==> src/rtl/msdap_pkg.sv <==
// Shared constants, state encoding and payload types for the MSDAP front-end sequencer.
package msdap_pkg;

    localparam int unsigned RJ_DEPTH    = 16;
    localparam int unsigned COEFF_DEPTH = 512;
    localparam int unsigned DATA_DEPTH  = 256;
    localparam int unsigned ZERO_LIMIT  = 800;

    localparam int unsigned WORD_W   = 16;
    localparam int unsigned RJ_AW    = $clog2(RJ_DEPTH);
    localparam int unsigned COEFF_AW = $clog2(COEFF_DEPTH);
    localparam int unsigned DATA_AW  = $clog2(DATA_DEPTH);
    localparam int unsigned STATE_W  = 4;
    localparam int unsigned CNT_W    = COEFF_AW;
    localparam int unsigned ZERO_W   = $clog2(ZERO_LIMIT + 1);

    typedef enum logic [STATE_W-1:0] {
        ST_INIT       = 4'd0,
        ST_WAIT_RJ    = 4'd1,
        ST_READ_RJ    = 4'd2,
        ST_WAIT_COEFF = 4'd3,
        ST_READ_COEFF = 4'd4,
        ST_WAIT_INPUT = 4'd5,
        ST_WORKING    = 4'd6,
        ST_SLEEP      = 4'd7,
        ST_CLEARING   = 4'd8
    } state_e;

    typedef struct packed {
        logic [WORD_W-1:0] left;
        logic [WORD_W-1:0] right;
    } stereo_t;

endpackage

==> src/rtl/msdap_ctrl_if.sv <==
// Deserializer / datapath facing signal bundle of the MSDAP sequencer.
interface msdap_ctrl_if;
    import msdap_pkg::*;

    logic                in_flag;
    logic [WORD_W-1:0]   dataL;
    logic [WORD_W-1:0]   dataR;
    logic                Flush;
    logic                compute_busy;

    logic                InReady;
    logic                rj_we;
    logic [RJ_AW-1:0]    rj_addr;
    logic                coeff_we;
    logic [COEFF_AW-1:0] coeff_addr;
    logic                data_we;
    logic [DATA_AW-1:0]  data_addr;
    logic                data_zero;
    logic                start_compute;
    logic [DATA_AW-1:0]  newest_ptr;
    logic                Sleep_flag;
    logic [STATE_W-1:0]  state;
    logic                err_overrun;

    modport master (
        output in_flag, dataL, dataR, Flush, compute_busy,
        input  InReady, rj_we, rj_addr, coeff_we, coeff_addr, data_we, data_addr,
               data_zero, start_compute, newest_ptr, Sleep_flag, state, err_overrun
    );

    modport slave (
        input  in_flag, dataL, dataR, Flush, compute_busy,
        output InReady, rj_we, rj_addr, coeff_we, coeff_addr, data_we, data_addr,
               data_zero, start_compute, newest_ptr, Sleep_flag, state, err_overrun
    );

endinterface

==> src/rtl/msdap_zero_detect.sv <==
// Saturating count of consecutive all-zero stereo samples; flags the sample that reaches the limit.
module msdap_zero_detect
    import msdap_pkg::*;
(
    input  logic    clk,
    input  logic    rst,
    input  logic    valid,
    input  stereo_t sample,
    input  logic    restart,
    output logic    limit_reached_c
);

    logic [ZERO_W-1:0] zero_cnt;
    logic              is_zero_c;

    assign is_zero_c       = (sample.left == '0) && (sample.right == '0);
    assign limit_reached_c = valid && is_zero_c && (zero_cnt == ZERO_W'(ZERO_LIMIT - 1));

    always_ff @(posedge clk) begin
        if (rst || restart) begin
            zero_cnt <= '0;
        end else if (valid) begin
            if (!is_zero_c) begin
                zero_cnt <= '0;
            end else if (zero_cnt != ZERO_W'(ZERO_LIMIT)) begin
                zero_cnt <= zero_cnt + ZERO_W'(1);
            end
        end
    end

endmodule

==> src/rtl/msdap_ctrl.sv <==
// MSDAP main sequencer: loads Rj and coefficient memories, streams samples into the
// circular data memory, kicks the filter engine, and manages sleep and flush.
module msdap_ctrl
    import msdap_pkg::*;
(
    input  logic         Sclk,
    input  logic         Clear,
    msdap_ctrl_if.slave  bus
);

    state_e               state_q, state_n;
    logic [CNT_W-1:0]     cnt_q, cnt_n;
    logic [DATA_AW-1:0]   ptr_q, ptr_n;
    logic                 clr_done_q, clr_done_n;
    logic                 start_pend_q;

    logic                 rj_we_d, coeff_we_d, data_we_d, data_zero_d, start_d, ready_d;
    logic [CNT_W-1:0]     addr_d;
    logic                 sample_c, restart_c, limit_c, word_zero_c;
    stereo_t              word_c;

    assign word_c      = '{left: bus.dataL, right: bus.dataR};
    assign word_zero_c = (bus.dataL == '0) && (bus.dataR == '0);

    msdap_zero_detect u_zero_detect (
        .clk             (Sclk),
        .rst             (Clear),
        .valid           (sample_c),
        .sample          (word_c),
        .restart         (restart_c),
        .limit_reached_c (limit_c)
    );

    // Next-state and next-output decode
    always_comb begin
        state_n     = state_q;
        cnt_n       = cnt_q;
        ptr_n       = ptr_q;
        clr_done_n  = clr_done_q;
        rj_we_d     = 1'b0;
        coeff_we_d  = 1'b0;
        data_we_d   = 1'b0;
        data_zero_d = 1'b0;
        start_d     = 1'b0;
        addr_d      = cnt_q;
        sample_c    = 1'b0;
        restart_c   = 1'b0;

        unique case (state_q)
            ST_INIT: begin
                data_we_d   = 1'b1;
                data_zero_d = 1'b1;
                if (cnt_q == CNT_W'(DATA_DEPTH - 1)) begin
                    cnt_n   = '0;
                    state_n = ST_WAIT_RJ;
                end else begin
                    cnt_n = cnt_q + CNT_W'(1);
                end
            end
            ST_WAIT_RJ, ST_READ_RJ: begin
                if (bus.in_flag) begin
                    rj_we_d = 1'b1;
                    if (cnt_q == CNT_W'(RJ_DEPTH - 1)) begin
                        cnt_n   = '0;
                        state_n = ST_WAIT_COEFF;
                    end else begin
                        cnt_n   = cnt_q + CNT_W'(1);
                        state_n = ST_READ_RJ;
                    end
                end
            end
            ST_WAIT_COEFF, ST_READ_COEFF: begin
                if (bus.in_flag) begin
                    coeff_we_d = 1'b1;
                    if (cnt_q == CNT_W'(COEFF_DEPTH - 1)) begin
                        cnt_n   = '0;
                        state_n = ST_WAIT_INPUT;
                    end else begin
                        cnt_n   = cnt_q + CNT_W'(1);
                        state_n = ST_READ_COEFF;
                    end
                end
            end
            ST_WAIT_INPUT, ST_WORKING, ST_SLEEP: begin
                // Flush beats a same-cycle word, which is dropped
                if (bus.Flush) begin
                    state_n    = ST_CLEARING;
                    cnt_n      = '0;
                    clr_done_n = 1'b0;
                end else if (bus.in_flag) begin
                    sample_c = 1'b1;
                    if (!(state_q == ST_SLEEP && word_zero_c)) begin
                        data_we_d = 1'b1;
                        addr_d    = CNT_W'(ptr_q);
                        ptr_n     = ptr_q + DATA_AW'(1);
                        start_d   = 1'b1;
                        state_n   = (state_q == ST_WORKING && limit_c) ? ST_SLEEP : ST_WORKING;
                    end
                end
            end
            ST_CLEARING: begin
                if (!clr_done_q) begin
                    data_we_d   = 1'b1;
                    data_zero_d = 1'b1;
                    if (cnt_q == CNT_W'(DATA_DEPTH - 1)) begin
                        cnt_n      = '0;
                        ptr_n      = '0;
                        restart_c  = 1'b1;
                        clr_done_n = 1'b1;
                    end else begin
                        cnt_n = cnt_q + CNT_W'(1);
                    end
                end else if (!bus.Flush) begin
                    state_n = ST_WAIT_INPUT;
                end
            end
            default: begin
                state_n = ST_INIT;
                cnt_n   = '0;
            end
        endcase

        ready_d = (state_n != ST_INIT) && (state_n != ST_CLEARING);
    end

    // State, counters and pointer
    always_ff @(posedge Sclk) begin
        if (Clear) begin
            state_q      <= ST_INIT;
            cnt_q        <= '0;
            ptr_q        <= '0;
            clr_done_q   <= 1'b0;
            start_pend_q <= 1'b0;
        end else begin
            state_q      <= state_n;
            cnt_q        <= cnt_n;
            ptr_q        <= ptr_n;
            clr_done_q   <= clr_done_n;
            start_pend_q <= start_d;
        end
    end

    // Registered outputs; start_compute trails its data write by one cycle
    always_ff @(posedge Sclk) begin
        if (Clear) begin
            bus.InReady       <= 1'b0;
            bus.rj_we         <= 1'b0;
            bus.rj_addr       <= '0;
            bus.coeff_we      <= 1'b0;
            bus.coeff_addr    <= '0;
            bus.data_we       <= 1'b0;
            bus.data_addr     <= '0;
            bus.data_zero     <= 1'b0;
            bus.start_compute <= 1'b0;
            bus.newest_ptr    <= '0;
            bus.Sleep_flag    <= 1'b0;
            bus.state         <= ST_INIT;
            bus.err_overrun   <= 1'b0;
        end else begin
            bus.InReady    <= ready_d;
            bus.rj_we      <= rj_we_d;
            bus.coeff_we   <= coeff_we_d;
            bus.data_we    <= data_we_d;
            bus.data_zero  <= data_zero_d;
            bus.Sleep_flag <= (state_n == ST_SLEEP);
            bus.state      <= state_n;
            if (rj_we_d)    bus.rj_addr    <= RJ_AW'(addr_d);
            if (coeff_we_d) bus.coeff_addr <= COEFF_AW'(addr_d);
            if (data_we_d)  bus.data_addr  <= DATA_AW'(addr_d);
            bus.start_compute <= start_pend_q;
            if (start_pend_q) bus.newest_ptr <= bus.data_addr;
            bus.err_overrun <= bus.err_overrun | (bus.start_compute & bus.compute_busy);
        end
    end

endmodule

==> src/flat_wrapper.sv <==
// flat-port wrapper written by rule: the top's interface ports become plain ports
module msdap_ctrl_flat import msdap_pkg::*;
  (Sclk, Clear, bus_in_flag, bus_dataL, bus_dataR, bus_Flush, bus_compute_busy, bus_InReady, bus_rj_we, bus_rj_addr, bus_coeff_we, bus_coeff_addr, bus_data_we, bus_data_addr, bus_data_zero, bus_start_compute, bus_newest_ptr, bus_Sleep_flag, bus_state, bus_err_overrun);
  msdap_ctrl_if bus_i ();
  input  logic Sclk;
  input  logic Clear;
  input wire logic [$bits(bus_i.in_flag)-1:0] bus_in_flag;
  input wire logic [$bits(bus_i.dataL)-1:0] bus_dataL;
  input wire logic [$bits(bus_i.dataR)-1:0] bus_dataR;
  input wire logic [$bits(bus_i.Flush)-1:0] bus_Flush;
  input wire logic [$bits(bus_i.compute_busy)-1:0] bus_compute_busy;
  output wire logic [$bits(bus_i.InReady)-1:0] bus_InReady;
  output wire logic [$bits(bus_i.rj_we)-1:0] bus_rj_we;
  output wire logic [$bits(bus_i.rj_addr)-1:0] bus_rj_addr;
  output wire logic [$bits(bus_i.coeff_we)-1:0] bus_coeff_we;
  output wire logic [$bits(bus_i.coeff_addr)-1:0] bus_coeff_addr;
  output wire logic [$bits(bus_i.data_we)-1:0] bus_data_we;
  output wire logic [$bits(bus_i.data_addr)-1:0] bus_data_addr;
  output wire logic [$bits(bus_i.data_zero)-1:0] bus_data_zero;
  output wire logic [$bits(bus_i.start_compute)-1:0] bus_start_compute;
  output wire logic [$bits(bus_i.newest_ptr)-1:0] bus_newest_ptr;
  output wire logic [$bits(bus_i.Sleep_flag)-1:0] bus_Sleep_flag;
  output wire logic [$bits(bus_i.state)-1:0] bus_state;
  output wire logic [$bits(bus_i.err_overrun)-1:0] bus_err_overrun;
  assign bus_i.in_flag = bus_in_flag;
  assign bus_i.dataL = bus_dataL;
  assign bus_i.dataR = bus_dataR;
  assign bus_i.Flush = bus_Flush;
  assign bus_i.compute_busy = bus_compute_busy;
  assign bus_InReady = bus_i.InReady;
  assign bus_rj_we = bus_i.rj_we;
  assign bus_rj_addr = bus_i.rj_addr;
  assign bus_coeff_we = bus_i.coeff_we;
  assign bus_coeff_addr = bus_i.coeff_addr;
  assign bus_data_we = bus_i.data_we;
  assign bus_data_addr = bus_i.data_addr;
  assign bus_data_zero = bus_i.data_zero;
  assign bus_start_compute = bus_i.start_compute;
  assign bus_newest_ptr = bus_i.newest_ptr;
  assign bus_Sleep_flag = bus_i.Sleep_flag;
  assign bus_state = bus_i.state;
  assign bus_err_overrun = bus_i.err_overrun;
  msdap_ctrl u_core (.Sclk(Sclk), .Clear(Clear), .bus(bus_i));
endmodule
==> config.mk <==
export PLATFORM = ihp-sg13g2
export DESIGN_NAME = msdap_ctrl_flat
export DESIGN_NICKNAME = d
export VERILOG_FILES = /design/src/rtl/msdap_pkg.sv /design/src/rtl/msdap_ctrl_if.sv /design/src/rtl/msdap_zero_detect.sv /design/src/rtl/msdap_ctrl.sv /design/src/flat_wrapper.sv
export SDC_FILE = /design/constraint.sdc
export NUM_CORES = 1
export LEC_CHECK = 0
export BUFFER_PORTS_ARGS = -buffer_cell sg13g2_buf_2
export CORE_ASPECT_RATIO = 0.75
export CORE_UTILIZATION = 50
export CTS_BUF_LIST = sg13g2_buf_4 sg13g2_buf_8
export DETAILED_ROUTE_END_ITERATION = 8
export HOLD_SLACK_MARGIN = 0.02
export PLACE_DENSITY = 0.82
export SLEW_MARGIN = 20
export SYNTH_ARGS = -nofsm -noshare
export SYNTH_HDL_FRONTEND = slang
export SYNTH_HIERARCHICAL = 1
export SYNTH_SLANG_ARGS = --single-unit
==> constraint.sdc <==
create_clock -name Sclk -period 2.2 [get_ports Sclk]
set_input_delay 0 -clock Sclk [delete_from_list [all_inputs] [get_ports Sclk]]
set_output_delay 0 -clock Sclk [all_outputs]
set_load 0.005 [all_outputs]
* Yosys cells after proc, flatten, opt, wreduce, memory -nomap -nowiden
Cells that the tools add are included.
** Storage, ports and cells
- Bits in registers :: 70
- Bits of input ports :: 37
- Logic and storage cells :: 117
** Operators by class
- Bitwise operators :: 3
- Muxes and demuxes :: 49
- Reductions and logical operators :: 20
- Equality and inequality tests :: 24
- Add/subtract/negate cells :: 3
** Operator list (count)
- 9-bit 2-to-1 mux :: 11
- 9-bit one-hot mux with 5 select lines :: 1
- 8-bit 2-to-1 mux :: 5
- 16-bit zero test :: 2
- 4-bit 2-to-1 mux :: 8
- 4-bit by 3-bit == test with 1-bit output, second input constant :: 5
- 10-bit 2-to-1 mux :: 2
- 4-bit one-hot mux with 5 select lines :: 1
- 1-bit 2-to-1 mux :: 17
- 8-bit one-hot mux with 2 select lines :: 1
- 2-bit inequality test, second input constant :: 7
- 10-bit by 1-bit adder with 10-bit output, second input constant :: 1
- 10-bit == test, second input constant :: 1
- 10-bit inequality test, second input constant :: 1
- 9-bit by 1-bit adder with 9-bit output, second input constant :: 1
- 9-bit by 4-bit == test with 1-bit output, second input constant :: 1
- 9-bit by 8-bit == test with 1-bit output, second input constant :: 1
- 9-bit == test, second input constant :: 1
- 8-bit by 1-bit adder with 8-bit output, second input constant :: 1
- 4-bit by 2-bit == test with 1-bit output, second input constant :: 2
- 1-bit logical AND :: 6
- 6-bit AND reduction :: 1
- 2-bit OR reduction :: 3
- 4-bit by 1-bit == test with 1-bit output, second input constant :: 1
- 15 further kinds :: 18

* Depth between registers and ports, before layout
Gate-level depths: netlist of the first run.
- Depth after elaboration :: 13
- Gate-level depth with buffers :: 10
- Gate-level depth less buffers :: 10

* Hierarchy
The synthesis of the first run kept the hierarchy.
** Modules (own cells, without submodules)
- msdap_ctrl :: instances 1, area an instance 5747.8 um2, sequential area each 2939.3 um2, cells each 370
- msdap_zero_detect :: instances 1, area an instance 1280.9 um2, sequential area each 489.9 um2, cells each 89

* Worst setup path before layout of the first run
Ideal clock, no wire load.
- Path type :: register to register
- Start :: reg, netlist name u_core/bus.state[2]
- End :: reg, netlist name u_core/bus.Sleep_flag
- Buffers on the path :: 0
- Data required time :: 2060 ps
- Arrival time :: 1289 ps
- Setup slack :: 771 ps
- Stages on the path, launching flop included :: 11
- Library setup time :: 140 ps
- Cell sequence :: dfrbpq_1 -> nor2b_2 -> nand4_1 -> inv_2 -> inv_1 -> nor4_1 -> and4_1 -> nand4_1 -> nand4_1 -> nor3_1 -> nor4_1

* Final worst setup path of the first run
- Start :: reg u_core.cnt_q[1]
- End :: reg u_core.u_zero_detect.zero_cnt[1]
** On the way
- Word-level cells in the longest chain between the ends :: 5
** RTL lines
- from (decl) :: line msdap_ctrl.sv:12 : logic [CNT_W-1:0] cnt_q, cnt_n;
- from (signal assigned) :: line msdap_ctrl.sv:136 : cnt_q <= cnt_n;
- 9-bit by 8-bit == test with 1-bit output :: line msdap_ctrl.sv:105 : if (cnt_q == CNT_W'(DATA_DEPTH - 1)) begin
- 1-bit 2-to-1 mux :: line msdap_ctrl.sv:105
- 1-bit 2-to-1 mux :: line msdap_ctrl.sv:102 : if (!clr_done_q) begin
- 1-bit 2-to-1 mux :: line msdap_ctrl.sv:49 : unique case (state_q)
- via u_core.restart_c :: line msdap_ctrl.sv:19 : logic sample_c, restart_c, limit_c, word_zero_c;
- 1-bit logical OR :: line msdap_zero_detect.sv:20 : if (rst || restart) begin
- to (signal assigned) :: line msdap_zero_detect.sv:26 : zero_cnt <= zero_cnt + ZERO_W'(1);
- to (decl) :: line msdap_zero_detect.sv:13 : logic [ZERO_W-1:0] zero_cnt;
The timed path passes the listed nets, and every way through them passes these cells.
A chain may end at the register's enable or synchronous reset.

==> results of run 1 <==
-- tightest hold or removal path: cells and delay by family --
kind	cells	cell delay [ns]
AO/OA/AOI/OAI	1	0.07
AND/OR/NAND/NOR	4	0.22
buffers and inverters	1	0.06
-- cell usage after synthesis (all sizes together), types with 4 or more instances --
cell	number	share of area, %
nand4	17	2.6
a21oi	55	7.2
nand2	39	4.0
nor2b	9	1.2
and4	8	1.7
a221oi	5	1.0
nor2	46	4.9
or3	4	0.72
a22oi	8	1.2
nor3	17	2.2
inv	23	1.8
nand3	20	2.6
dfrbpq	70	49
nor4	29	4.8
and2	11	1.4
o21ai	40	5.2
nand2b	14	1.8
buf	25	3.4
-- report_power, final --
group | switching (mW) | total, mW | internal, mW
registers | 0.00541 | 1.73 | 1.73
clock network | 0.352 | 0.912 | 0.560
logic | 0.0549 | 0.0878 | 0.0328
total | 0.412 | 2.73 | 2.32
-- cells in the final DEF (no fill, tap or decap), drive strengths merged, types with 5 or more instances in the layout --
master,count
nor2b,9
nor3,17
a21oi,55
nand2,39
buf,121
nand2b,14
o21ai,40
nand4,17
dfrbpq,70
a22oi,8
inv,33
and2,11
tiehi,70
nor2,46
a221oi,5
nor4,29
and4,8
nand3,20
-- per-layer routing --
metal | up-vias | part of all wire [%] | GRT usage (%)
Metal4 | 0 | 6.0 | 0.298
Metal2 | 1751 | 52 | 20.7
Metal1 | 1971 | - | -
Metal3 | 162 | 42 | 12.5
Metal5 | - | 0 | 0
-- area by class of cell --
type	count	area share (%)
sequential	70	39.5
inverter	23	1.46
clock inverter	10	0.626
clock buffer	17	4.51
timing repair buffer	108	11.1
tie	70	5.85
multi-input combinational	339	37.0
-- worst max-delay path by stage --
stage                        startpoint  slack [ns]                                to  cells past startpoint
global placement    u_core/bus.state[1]        0.61             u_core/bus.Sleep_flag                     11
global route        u_core/bus.state[1]        0.35             u_core/bus.Sleep_flag                     11
CTS                     u_core/cnt_q[1]        0.51  u_core/u_zero_detect/zero_cnt[1]                      7
finish                  u_core/cnt_q[1]        0.49  u_core/u_zero_detect/zero_cnt[1]                      7
floorplan           u_core/bus.state[2]        0.77             u_core/bus.Sleep_flag                     10
detailed placement      u_core/cnt_q[1]        0.53  u_core/u_zero_detect/zero_cnt[1]                      7
-- kinds of logic (layout without fill, tap and decap cells) --
family / Yosys count / after routing / share of synthesized area, %
xor gates and xnor gates: 4 / 4 / 0.826
muxes: 1 / 1 / 0.258
and+or+nand+nor: 225 / 225 / 29.9
DFF: 70 / 70 / 48.8
other: 2 / 70 / 0.207
AOI/OAI and AO/OA: 109 / 109 / 14.8
buffers and inverters: 48 / 158 / 5.24
-- through the flow --
| step | std cells | setup slack (ns) | area [sq um] | util (%) | hold slack [ns] |
|---|---|---|---|---|---|
| after global placement | 606 | 0.613 | 8180 | 61.0 | 0.190 |
| after CTS | 637 | 0.513 | 8690 | 64.9 | 0.0373 |
| final | 637 | 0.486 | 8690 | 64.9 | 0.0563 |
| after global routing | 637 | 0.351 | 8690 | 64.9 | 0.0617 |
| after detailed placement | 606 | 0.531 | 8180 | 61.0 | 0.188 |
| after floorplan | 527 | 0.771 | 7520 | - | 0.0944 |
-- flip-flops by register name, indices dropped and copies added (netlist names), 4 cells and up --
register                       flops
u_core/bus.rj_addr                 4
u_core/bus.newest_ptr              8
u_core/bus.coeff_addr              9
u_core/cnt_q                       9
u_core/bus.data_addr               8
u_core/bus.state                   4
u_core/u_zero_detect/zero_cnt     10
u_core/ptr_q                       8
==> results.json, run 1 <==
{
  "hold_buffers": 4,
  "clk_path_buf_depth": 2,
  "holdPathEnd": "u_core/u_zero_detect/zero_cnt[0]",
  "avgSynthCellArea_sq_um": 15.3,
  "reg2reg_slack_ns": 0.49,
  "cts_buffers": 17,
  "finalHoldViolCount": 0,
  "diodes": 0,
  "path_clk_slew_ns": 0.03,
  "avgRoutedWirePerCell_um": 22.5,
  "arrival_ns": 1.92,
  "finClkSkew_ns": 0.00444,
  "metal4_length_um": 861,
  "core-area_sq_um": 13400,
  "rsz0062_at_grt": "no",
  "critical-path-max-stage-delay_ns": 0.30,
  "wl_metal3_um": 6030,
  "required_ns": 2.41,
  "yosysUniqueCellTypes": 37,
  "syn_to_final_growth_pct": 23.6,
  "ys.warnings.count": 5,
  "fill_cells": 671,
  "wirelength_metal2_um": 7440,
  "ys.flop_type": "dfrbpq_1",
  "synthCells": 459,
  "cap_violations": 0,
  "setup-violations-final": 0,
  "n_tap_cell": 0,
  "tightest_slew_ns": 0.351,
  "multi_input_area_sq_um": 3220,
  "power_density_nw_per_um2": 315,
  "cts_setup_buffers": 0,
  "synthesis.area_sq_um": 7030,
  "cts.repair.resized": 0,
  "via_per_inst": 6.10,
  "dp.final_hpwl_um": 11300,
  "grt.overflow.total": 0,
  "violations": "fanout limit",
  "routed_wl_um": 14300,
  "hp-class": "input pin to flop",
  "grt_pass1_wl_um": 22900,
  "drtAntennaViolNets": 0,
  "max_clock_freq_mhz": 584,
  "dr.pass1.iters": 5,
  "seq_area_sq_um": 3430,
  "nNetsFinal": 666,
  "fp.dieW_um": 172,
  "endpoint_kind": "flop",
  "run_status": "finished with violations",
  "worstPathCellList": "and4_2 > nand4_1 > nor4_2 > or2_1 > nor2_1 > a22oi_1 > o21ai_1",
  "crit_buf_inv": 0,
  "die_y_um": 138,
  "clock_latency_ns": 0.33,
  "grt_use_total_pct": 8.18,
  "cp_top_family": "simple AND/OR/NAND/NOR gates",
  "antenna_found_initial": 0,
  "htree_levels": 4,
  "r2r_cells": 7,
  "place_congestion": 0.490,
  "seq_area_frac_synth_pct": 48.8,
  "cts_tree": "built",
  "ios": 78,
  "cp_max_fo": 8,
  "rows": 26,
  "drv_slew": 0,
  "p_leak_nw": 337,
  "drt_iter0_drc": 302,
  "rr_endpoint": "u_core/u_zero_detect/zero_cnt[1]",
  "path_class": "flop to flop",
  "post-route-period-util_pct": 77.9,
  "grt_pass1_vias": 3732,
  "worstHoldStart": "bus_dataR[0]",
  "numClockSinks": 70,
  "drc": 0,
  "p_total_mw": 2.73,
  "root_buffer": "buf_4",
  "grt_max_degree": 17,
  "ir_drop_v": 0.00378,
  "drv_fanout": 1,
  "start_util_pct": 52.5,
  "dieArea_sq_um": 23700,
  "cp-start-kind": "flop",
  "timing.setup.tns_ns": 0,
  "fin_crit_ns": 1.71,
  "dr_total_vias": 3884,
  "cp_slowest_cell": "nor4_2",
  "maxSlewHeadroom_pct": 86.0,
  "synth_seq_cells": 70,
  "r2r_start": "u_core/cnt_q[1]",
  "whs_path_depth": 6,
  "place.port_buffers": 77,
  "drive_gt1_share_pct": 16.5
}
No activity file was read; power rests on OpenSTA's default activity.
==> run 2, diff against run 1 <==
--- a/config.mk
+++ b/config.mk
@@ -11,7 +11,7 @@
 export CTS_BUF_LIST = sg13g2_buf_4 sg13g2_buf_8
 export DETAILED_ROUTE_END_ITERATION = 8
 export HOLD_SLACK_MARGIN = 0.02
-export PLACE_DENSITY = 0.82
+export PLACE_DENSITY = 0.85
 export SLEW_MARGIN = 20
 export SYNTH_ARGS = -nofsm -noshare
 export SYNTH_HDL_FRONTEND = slang
==> constraint.sdc (replaced) <==
create_clock -name Sclk -period 1.5 [get_ports Sclk]
set_input_delay 0 -clock Sclk [delete_from_list [all_inputs] [get_ports Sclk]]
set_output_delay 0 -clock Sclk [all_outputs]
set_load 0.005 [all_outputs]
==> results.json, run 2 (synthesis results as in run 1) <==
{
  "r2r_cells": 10,
  "ios": 78,
  "fill_cells": 656,
  "die_y_um": 138,
  "drt_iter0_drc": 321,
  "largest_reg_flops": 10,
  "fin_crit_ns": 1.44,
  "crit_path_end": "u_core/bus.InReady",
  "finClkSkew_ns": 0.00443,
  "power_switching_uw": 616,
  "cap_violations": 0,
  "critical_path.startpoint": "u_core/bus.state[2]",
  "diodes": 0,
  "clk_path_buf_depth": 2,
  "antenna_found_initial": 0,
  "ir_drop_v": 0.0118,
  "dr_total_vias": 4033,
  "switching_share_pct": 15.3,
  "power_frac_seq_pct": 63.1,
  "cp_slowest_cell": "dfrbpq_2",
  "numClockSinks": 70,
  "path_depth": 10,
  "critical-path-max-stage-delay_ns": 0.19,
  "instances_no_fill": 672,
  "final_common_cell": "buf_2",
  "crit_buf_inv": 4,
  "tightest_slew_ns": 0.318,
  "maxSlewHeadroom_pct": 87.3,
  "p_total_mw": 4.03,
  "setup-violations-final": 0,
  "finalHoldViolCount": 0,
  "endpoint_kind": "flop",
  "grt_use_total_pct": 8.85,
  "start_util_pct": 52.5,
  "path_class": "flop to flop",
  "p_leak_nw": 325,
  "grt_pass1_wl_um": 24500,
  "worstPathCellList": "buf_1 > buf_2 > or3_1 > buf_1 > nor2_2 > a22oi_1 > nand4_1 > buf_1 > nor4_1 > a21oi_1",
  "required_ns": 1.71,
  "rows": 26,
  "grt_pass1_vias": 3958,
  "avgRoutedWirePerCell_um": 23.2,
  "pwr-share-clk_pct": 33.5,
  "run_status": "finished with violations",
  "rr_endpoint": "u_core/bus.InReady",
  "cpMostUsedCell": "buf_1",
  "dr.pass1.iters": 4,
  "drtAntennaViolNets": 0,
  "power_density_nw_per_um2": 446,
  "worstHoldStart": "bus_dataR[6]",
  "syn_to_final_growth_pct": 28.4,
  "place_congestion": 0.509,
  "hp-class": "input pin to flop",
  "cts_tree": "built",
  "drc": 0,
  "drv_fanout": 1,
  "biggestRegsByFlops": "u_core/u_zero_detect/zero_cnt: 10 flops, u_core/bus.coeff_addr: 9 flops, u_core/cnt_q: 9 flops",
  "reg2reg_slack_ns": 0.06,
  "p_comb_share_pct": 3.4,
  "timing.setup.tns_ns": 0,
  "cp-start-kind": "flop",
  "intPower_mw": 3.41,
  "htree_levels": 4,
  "nNetsFinal": 701,
  "grt.overflow.total": 0,
  "drive_gt1_share_pct": 18.9,
  "arrival_ns": 1.65,
  "fp.dieW_um": 172,
  "via_per_inst": 6.00,
  "dp.final_hpwl_um": 12200,
  "routed_wl_um": 15600,
  "grt_max_degree": 17,
  "max_clock_freq_mhz": 694,
  "final_cell_mix": "buf_2, tiehi, dfrbpq_1, a21oi_1, buf_1",
  "path_clk_slew_ns": 0.03,
  "cts_buffers": 17,
  "root_buffer": "buf_4",
  "top_register": "u_core/u_zero_detect/zero_cnt",
  "cp_top_family": "buffers and inverters",
  "n_tap_cell": 0,
  "placed_cells": 633,
  "core-area_sq_um": 13400,
  "post-route-period-util_pct": 96.1,
  "r2r_start": "u_core/bus.state[2]",
  "place.port_buffers": 77,
  "violations": "fanout limit",
  "drv_slew": 0,
  "clock_latency_ns": 0.33,
  "dieArea_sq_um": 23700,
  "cp_max_fo": 6
}
[run 2: power by group through the flow]
stage / Clock, mW / Sequential [mW] / Combinational, mW
after floorplan: 0 / 2.57 / 0.0535
after global placement: 0 / 2.56 / 0.122
after detailed placement: 0 / 2.56 / 0.125
after CTS: 1.37 / 2.54 / 0.133
after global routing: 1.45 / 2.54 / 0.153
final: 1.35 / 2.54 / 0.137
[run 2: metrics by stage]
stage | worst slack (ns) | cell area (sq um) | utilization (%) | hold slack (ns)
floorplan | 0.0709 | 7520 | - | 0.0944
global placement | 0.0964 | 8370 | 62.5 | 0.194
detailed placement | 0.00436 | 8370 | 62.5 | 0.199
CTS | 0.00371 | 8890 | 66.3 | 0.121
global route | -0.0404 | 9020 | 67.3 | 0.151
finish | 0.0589 | 9020 | 67.3 | 0.137
[run 2: worst min path at each step]
stage | end | depth (start not counted)
6_report | u_core/u_zero_detect/zero_cnt[0] | 7
5_1_grt | u_core/u_zero_detect/zero_cnt[2] | 7
4_1_cts | u_core/u_zero_detect/zero_cnt[0] | 7
3_5_place_dp | u_core/bus.err_overrun | 3
3_3_place_gp | u_core/bus.err_overrun | 3
2_1_floorplan | u_core/bus.coeff_we | 2
[run 2: metal layers]
metal | routed length [um] | share of wire, % | GRT usage [%]
Metal5 | 0 | 0 | 0
Metal4 | 756 | 4.9 | 0.149
Metal2 | 8200 | 53 | 21.9
Metal3 | 6600 | 42 | 14.0
[run 2: worst register-to-register path, stage delays in order, from the launching register on]
cell	delay, ns
dfrbpq_2	0.19
buf_1	0.13
buf_2	0.15
or3_1	0.11
buf_1	0.11
nor2_2	0.05
a22oi_1	0.09
nand4_1	0.18
buf_1	0.11
nor4_1	0.11
a21oi_1	0.09
[run 2: layout make-up]
type                            count  area (sq um)  area share [%]
Clock buffer                       17           392            4.34
Clock inverter                     10          54.4           0.603
Inverter                           23           132            1.47
Multi-Input combinational cell    339          3260            36.2
Sequential cell                    70          3430            38.0
Tie cell                           70           508            5.63
Timing Repair Buffer              143          1240            13.8
[run 2: what timing repair did]
action,CTS,global route
pin swaps,0,11
hold buffers,4,0
setup endpoints to repair,1,41
gates resized for setup,1,21
setup buffers,0,8
hold endpoints to repair,14,0
